File: src/rtl/seven_seg_digit_driver.sv
// seven_seg_digit_driver: drives active-low cathode/dp for the digit that the
// scanner's one-cold anode vector selects. Display value is double-buffered:
// loads land in a shadow and commit on the wrap into digit 0, so a frame never
// mixes old and new digits.
// Optional macro SEG_DIM_EN adds a brightness input and a 3-bit PWM that
// gates anode_out.
module seven_seg_digit_driver #(
    parameter int         DIGITS        = 4,
    parameter logic [6:0] BLANK_PATTERN = 7'h7F
) (
    input  logic                  clock,
    input  logic                  reset,
`ifdef SEG_DIM_EN
    input  logic [2:0]            brightness,
`endif
    input  logic [DIGITS-1:0]     anode,
    input  logic [4*DIGITS-1:0]   value_in,
    input  logic [DIGITS-1:0]     dp_in,
    input  logic                  load,
    input  logic                  blank_lz,
    output logic [6:0]            cathode,
    output logic                  dp,
    output logic [DIGITS-1:0]     anode_out,
    output logic                  pending,
    output logic                  frame_done
);

    localparam int SW = (DIGITS > 1) ? $clog2(DIGITS) : 1;
    localparam logic [DIGITS-1:0] D0_CODE  = {{(DIGITS-1){1'b1}}, 1'b0};
    localparam logic [DIGITS-1:0] ALL_ONES = '1;

    logic [DIGITS-1:0][3:0] active, shadow;
    logic [DIGITS-1:0]      active_dp, shadow_dp;
    logic [DIGITS-1:0]      prev_anode;
    logic [SW-1:0]          sel;
    logic [3:0]             low_cnt;
    logic                   anode_valid;
    logic                   commit;
    logic [DIGITS-1:0]      zero_above;
    logic                   blank_sel;
    logic [DIGITS-1:0]      dim_mask;

    function automatic logic [6:0] hex_to_seg(input logic [3:0] h);
        case (h)
            4'h0: return 7'h40;  4'h1: return 7'h79;
            4'h2: return 7'h24;  4'h3: return 7'h30;
            4'h4: return 7'h19;  4'h5: return 7'h12;
            4'h6: return 7'h02;  4'h7: return 7'h78;
            4'h8: return 7'h00;  4'h9: return 7'h10;
            4'hA: return 7'h08;  4'hB: return 7'h03;
            4'hC: return 7'h46;  4'hD: return 7'h21;
            4'hE: return 7'h06;  default: return 7'h0E;
        endcase
    endfunction

    // Locate the selected digit and count low anode bits; exactly one low is valid.
    always_comb begin
        low_cnt = '0;
        sel     = '0;
        for (int i = 0; i < DIGITS; i++) begin
            if (!anode[i]) begin
                low_cnt = low_cnt + 4'd1;
                sel     = SW'(i);
            end
        end
        anode_valid = (low_cnt == 4'd1);
    end

    // zero_above[i]: nibbles i..DIGITS-1 of the active value are all zero.
    always_comb begin
        zero_above = '0;
        zero_above[DIGITS-1] = (active[DIGITS-1] == 4'h0);
        for (int i = DIGITS - 2; i >= 0; i--)
            zero_above[i] = zero_above[i+1] && (active[i] == 4'h0);
    end

    assign blank_sel = blank_lz && (sel != '0) && zero_above[sel];
    assign commit    = (anode == D0_CODE) && (prev_anode != D0_CODE);

`ifdef SEG_DIM_EN
    logic [2:0] pwm_cnt;

    // Free-running PWM phase; independent of scan and commit timing.
    always_ff @(posedge clock) begin
        if (reset) pwm_cnt <= '0;
        else       pwm_cnt <= pwm_cnt + 3'd1;
    end

    assign dim_mask = (pwm_cnt >= brightness) ? ALL_ONES : '0;
`else
    assign dim_mask = '0;
`endif

    // Shadow capture and frame-boundary commit; a load on the commit cycle
    // commits the old shadow and keeps the new one pending.
    always_ff @(posedge clock) begin
        if (reset) begin
            active     <= '0;
            active_dp  <= '0;
            shadow     <= '0;
            shadow_dp  <= '0;
            pending    <= 1'b0;
            frame_done <= 1'b0;
            prev_anode <= ALL_ONES;
        end else begin
            prev_anode <= anode;
            frame_done <= commit && pending;
            if (commit && pending) begin
                active    <= shadow;
                active_dp <= shadow_dp;
            end
            if (load) begin
                shadow    <= value_in;
                shadow_dp <= dp_in;
                pending   <= 1'b1;
            end else if (commit) begin
                pending   <= 1'b0;
            end
        end
    end

    // Single output register stage: segments, dp and anode aligned.
    always_ff @(posedge clock) begin
        if (reset) begin
            cathode   <= BLANK_PATTERN;
            dp        <= 1'b1;
            anode_out <= ALL_ONES;
        end else if (anode_valid) begin
            cathode   <= blank_sel ? BLANK_PATTERN : hex_to_seg(active[sel]);
            dp        <= ~active_dp[sel];
            anode_out <= anode | dim_mask;
        end else begin
            cathode   <= BLANK_PATTERN;
            dp        <= 1'b1;
            anode_out <= ALL_ONES;
        end
    end

endmodule

File: config.mk
export PLATFORM = asap7
export DESIGN_NAME = seven_seg_digit_driver
export DESIGN_NICKNAME = d
export VERILOG_FILES = /design/src/rtl/seven_seg_digit_driver.sv
export SDC_FILE = /design/constraint.sdc
export NUM_CORES = 1
export LEC_CHECK = 0
export BUFFER_PORTS_ARGS = -buffer_cell BUFx4_ASAP7_75t_R
export CORE_ASPECT_RATIO = 1.2
export CORE_UTILIZATION = 35
export CORNER = WC
export CTS_BUF_LIST = BUFx4_ASAP7_75t_R
export DETAILED_ROUTE_END_ITERATION = 6
export HOLD_SLACK_MARGIN = 3.0
export MAX_ROUTING_LAYER = M5
export PLACE_DENSITY = 0.54
export SETUP_SLACK_MARGIN = 50.0
export SKIP_CTS_REPAIR_TIMING = 1
export SLEW_MARGIN = 20
export SYNTH_ARGS = -nofsm -noshare
export SYNTH_HDL_FRONTEND = slang
export SYNTH_SLANG_ARGS = --single-unit
File: constraint.sdc
# times in ps, capacitances in fF
create_clock -name clock -period 375 [get_ports clock]
set_input_delay 18.75 -clock clock [delete_from_list [all_inputs] [get_ports clock]]
set_output_delay 18.75 -clock clock [all_outputs]
set_load 1 [all_outputs]
==> impl_metrics.json, run 1 <==
{
  "hold_path.class": "in -> reg",
  "cp.arrival_ps": 442,
  "dpl_cell_area_um2": 43.80,
  "nFillCells": 600,
  "antenna_left": 0,
  "cp-start-kind": "register",
  "drcViolationCount": 0,
  "layout_min_cycle_time_ps": 358.9,
  "diodes": 0,
  "viasPerCell": 5.588,
  "power.total_mw": 0.2863,
  "yosys.area_share.adder_pct": 0.3235,
  "place.gp.congestion": 0.5730,
  "power_density_nw_per_um2": 5850,
  "pre_cts_ws_ps": -9.283,
  "tritoncts": "done",
  "dr.pass1.iters": 4,
  "mappedNetlistNets": 347,
  "ys_seq_area_share_pct": 41.70,
  "grt.overflow.total": 0,
  "max_slew_margin_pct": 48.09,
  "synth_compound_gate_area_share_pct": 21.50,
  "yosysTopAreaCell": "DFFHQNx1",
  "hold_violations": 0,
  "setup_viol": 0,
  "synth.avg_cell_area_um2": 0.1272,
  "synth-xor-area-share_pct": 1.222,
  "die_w_um": 11.83,
  "syn_area_um2": 40.56,
  "wl_per_cell_um": 1.388,
  "initial_core_util_pct": 35.75,
  "peakVddDrop_v": 0.002327,
  "nets": 387,
  "design.core.area_um2": 113.5,
  "endpoint_kind": "register",
  "grt_pass1_wl_um": 986,
  "p_leak_nw": 635.3,
  "cts-root-buf": "BUFx4",
  "clkTransAtPathRegs_ps": 29,
  "grt_usage_pct": 6.130,
  "worst_pin_slew_ps": 166.1,
  "grt_start_max_net_pins": 42,
  "portBuffers": 41,
  "ios": 42,
  "path_max_fanout": 5,
  "syn_to_final_growth_pct": 20.63,
  "finClkSkew_ps": 4.856,
  "synth_comb_area_leader": "compound AO/OA/AOI/OAI gates",
  "via_count": 2509,
  "utilization_pct": 43.12,
  "synth_area_leaders": "DFFHQNx1 (42%), OA211x2 (12%), BUFx2 (9.3%), NAND2x1 (9.3%), INVx1 (4.4%)",
  "numCtsBuffers": 9,
  "clockBufferDepth": 2,
  "drv_cap": 0,
  "routed_wl_um": 623,
  "rows": 43,
  "finalSetupTns_ps": 0,
  "worstSetupPathType": "reg -> reg",
  "fmax_ghz": 2.786,
  "clk_latency_ps": 88,
  "fin_area_um2": 48.93,
  "die_area_um2": 163.1,
  "worst_ep_required_time_ps": 458,
  "synth.top_cell.area_share_pct": 41.70,
  "setup_slack_ps": 16.06,
  "netlist_instances": 319,
  "min_period_over_period_pct": 95.72,
  "cts_max_level": 3,
  "ys_ff_latch": 58,
  "cts.sinks": 58,
  "drive_gt1_share_pct": 52.34,
  "status": "completed",
  "yosys.area_share.simple_pct": 18.91,
  "ys_warn_count": 1,
  "rsz0062_at_grt": "yes",
  "first_global_vias": 2229,
  "slew_violations": 0,
  "drt_iter0_drc": 102,
  "synth_cell_type_count": 37,
  "die_h_um": 13.79,
  "dp_hpwl_um": 447.4
}
## synthesized netlist by cell type (all sizes together)
library cell,number
AOI221,2
OA21,2
NOR2,10
AO221,8
NAND2,43
OAI22,1
OAI21,2
NOR3,1
OR2,10
BUF,59
DFFHQN,58
OR4,1
AND5,1
XNOR2,2
MAJ,1
AOI211,1
AND2,9
XOR2,1
AND3,4
AOI21,1
AND4,2
OA211,43
INV,42
OR3,2
AO21,12
OA22,1
## worst paths after layout
check	from	to	slack, ps	cells after the start
worst max-delay path	active[6]	cathode[0]	16	6
worst min-delay path	reset	prev_anode[3]	9	3
worst max register to register	active[6]	cathode[0]	16	6
worst min register to register	active[5]	active[5]	115	2
## layer usage
metal / routed length (um) / part of all wire (%) / global-route usage [%]
M5: 22 / 3.5 / 2.338
M7: 0 / 0 / -
M3: 283 / 45 / 8.391
M2: 272 / 44 / 10.45
M6: 0 / 0 / -
M4: 44 / 7.1 / 2.126
## through the flow
step           hold WS [ps]  cells
2_1_floorplan         10.07    319
3_3_place_gp          50.47    400
3_5_place_dp          51.02    400
4_1_cts              -46.73    415
5_1_grt               3.149    449
6_report              8.547    449
## cell usage in the layout, fill, tap and decap left out, types with 2 or more instances in the layout
master	n
BUFx4	53
OR3x1	2
OA21x2	2
BUFx12f	2
NOR2x1	10
OA211x2	43
INVx2	6
AO21x1	12
AND2x4	4
NAND2x1	32
NAND2x2	11
OR2x2	6
AOI221x1	2
BUFx6f	4
BUFx2	37
INVx1	40
OR2x4	4
AO221x1	4
AND3x1	3
OAI21x1	2
AO221x2	5
AND2x2	5
DFFHQNx1	58
## critical path, stage by stage, from the launching register on
cell	delay, ps
DFFHQNx1	91
NOR2x1	25
AO21x1	39
AO221x2	70
AND2x4	39
AO21x1	35
AO221x2	55
## state kept, by name (all words and copies together), names as in the netlist
signal	count
cathode	7
active	16
shadow_dp	4
anode_out	4
frame_done	1
pending	1
active_dp	4
dp	1
shadow	16
prev_anode	4
## power breakdown
| group | internal, mW | switching (mW) | leakage [nW] |
|---|---|---|---|
| clock network | 0.0403 | 0.0499 | 20.4 |
| registers | 0.151 | 0.00449 | 167 |
| logic | 0.0241 | 0.0162 | 448 |
| total | 0.215 | 0.0706 | 635 |
## area by class of cell
class | count | area, um^2 | area share [%]
inverter | 42 | 1.866 | 3.814
tap | 86 | 2.508 | 5.125
clock buffer | 10 | 1.021 | 2.086
clock inverter | 5 | 0.3062 | 0.6257
timing repair buffer | 87 | 8.281 | 16.92
sequential | 58 | 16.91 | 34.56
multi-input combinational | 161 | 18.04 | 36.86
## cell families after synthesis
kind of cell	count (synthesis)
compound gates	73
buf+inv	101
fa+ha+maj	1
simple gates	83
xor+xnor	3
flops	58
(Power assumes the default switching activity.)
==> run 2: changes to the inputs <==
Settings changed: GPL_TIMING_DRIVEN set to 0, MAX_ROUTING_LAYER M5 to unset.
==> impl_metrics.json, run 2 (synthesized netlist as in run 1, its figures left out) <==
{
  "power_frac_seq_pct": 53.1,
  "rsz0062_at_grt": "yes",
  "status": "completed",
  "final_common_cell": "DFFHQNx1",
  "drt_iter0_drc": 41,
  "numCtsBuffers": 9,
  "power_density_nw_per_um2": 5751,
  "crit_top_cell": "AO21x1",
  "worst_pin_slew_ps": 100.9,
  "nFillCells": 592,
  "fmax_ghz": 2.700,
  "ios": 42,
  "dpl_cell_area_um2": 47.15,
  "drcViolationCount": 0,
  "grt_usage_pct": 5.198,
  "max_slew_margin_pct": 68.48,
  "finalSetupTns_ps": 0,
  "viasPerCell": 5.493,
  "place.gp.congestion": 0.5579,
  "max_stage_delay_ps": 95,
  "multi_input_area_um2": 17.58,
  "first_global_vias": 2379,
  "clkTransAtPathRegs_ps": 30,
  "via_count": 2609,
  "tritoncts": "done",
  "p_comb_share_pct": 14.9,
  "cts.sinks": 58,
  "layout_min_cycle_time_ps": 370.3,
  "portBuffers": 38,
  "p_clk_share_pct": 31.9,
  "endpoint_kind": "register",
  "intPower_mw": 0.2206,
  "rows": 43,
  "fin_area_um2": 50.74,
  "drv_cap": 0,
  "setup_viol": 0,
  "reg_top3": "active x16, shadow x16, cathode x7",
  "routed_wl_um": 670,
  "finClkSkew_ps": 5.686,
  "hold_violations": 0,
  "cp.arrival_ps": 454,
  "initial_core_util_pct": 35.75,
  "design.core.area_um2": 113.5,
  "dp_hpwl_um": 522.9,
  "clockBufferDepth": 2,
  "power.total_mw": 0.2918,
  "syn_to_final_growth_pct": 25.09,
  "p_sw_mw": 0.07052,
  "die_w_um": 11.83,
  "critical_path.slowest_cell": "DFFHQNx1",
  "clk_latency_ps": 88,
  "die_area_um2": 163.1,
  "grt.overflow.total": 0,
  "peakVddDrop_v": 0.002216,
  "path_cells": "NOR2x1 > AO21x1 > AO221x1 > BUFx3 > AND2x4 > AO21x1 > AO221x2",
  "cp-start-kind": "register",
  "nets": 413,
  "drive_gt1_share_pct": 53.98,
  "die_h_um": 13.79,
  "antenna_left": 0,
  "fin_hold_ws_ps": 9.769,
  "cts-root-buf": "BUFx4",
  "dr.pass1.iters": 3,
  "slew_violations": 0,
  "hold_path.class": "in -> reg",
  "cts_max_level": 3,
  "grt_pass1_wl_mm": 1.067,
  "diodes": 0,
  "pre_cts_ws_ps": 6.567,
  "final_cell_mix": "DFFHQNx1 (58), BUFx2 (52), BUFx4 (49)",
  "switching_share_pct": 24.16,
  "worst_ep_required_time_ps": 458,
  "wl_per_cell_um": 1.411,
  "min_period_over_period_pct": 98.75,
  "p_leak_nw": 703.2,
  "seq_area_um2": 16.91,
  "worstSetupPathType": "reg -> reg",
  "setup_slack_ps": 4.685,
  "path_max_fanout": 7,
  "grt_start_max_net_pins": 11
}
## run 2: layer usage
layer	global-route usage [%]	up-vias	part of all wire, %	wire length (um)
M1	-	1145	-	-
M6	0	0	0	0
M7	0	-	0	0
M4	2.326	26	7.0	47
M3	9.714	101	47	318
M5	3.060	0	4.9	33
M2	10.58	1337	40	270
## run 2: worst paths after layout
kind              startpoint            end  slack (ps)  cells past startpoint
setup / recovery   active[7]     cathode[0]           5                      7
hold / removal      anode[2]  prev_anode[2]          10                      3
setup reg to reg   active[7]     cathode[0]           5                      7
hold reg to reg      pending        pending         126                      3
## run 2: power groups by stage
stage	combinational (mW)	sequential [mW]	clock, mW
after floorplan	0.0309	0.159	0
after global placement	0.0414	0.160	0
after detailed placement	0.0416	0.160	0
after CTS	0.0417	0.155	0.0955
after global routing	0.0460	0.155	0.101
final	0.0436	0.155	0.0932
## run 2: area by class of cell
type	instances	area share [%]
clock inverters	4	0.5172
multi-input cells	160	34.66
repair buffers	55	10.32
well taps	86	4.943
flip-flops and latches	58	33.33
plain buffers	59	10.37
inverters	42	3.649
clock buffers	11	2.213
## run 2: through the flow
| stage | utilization [%] | std cells |
|---|---|---|
| floorplan | - | 319 |
| global placement | 41.55 | 443 |
| detailed placement | 41.55 | 443 |
| CTS | 42.77 | 458 |
| global route | 44.71 | 475 |
| finish | 44.71 | 475 |
## run 2: critical path, delay by kind of cell (launching register included)
family | cells | cell delay (ps)
compound gates | 4 | 177
buf+inv | 1 | 37
simple gates | 2 | 56
flops | 1 | 95
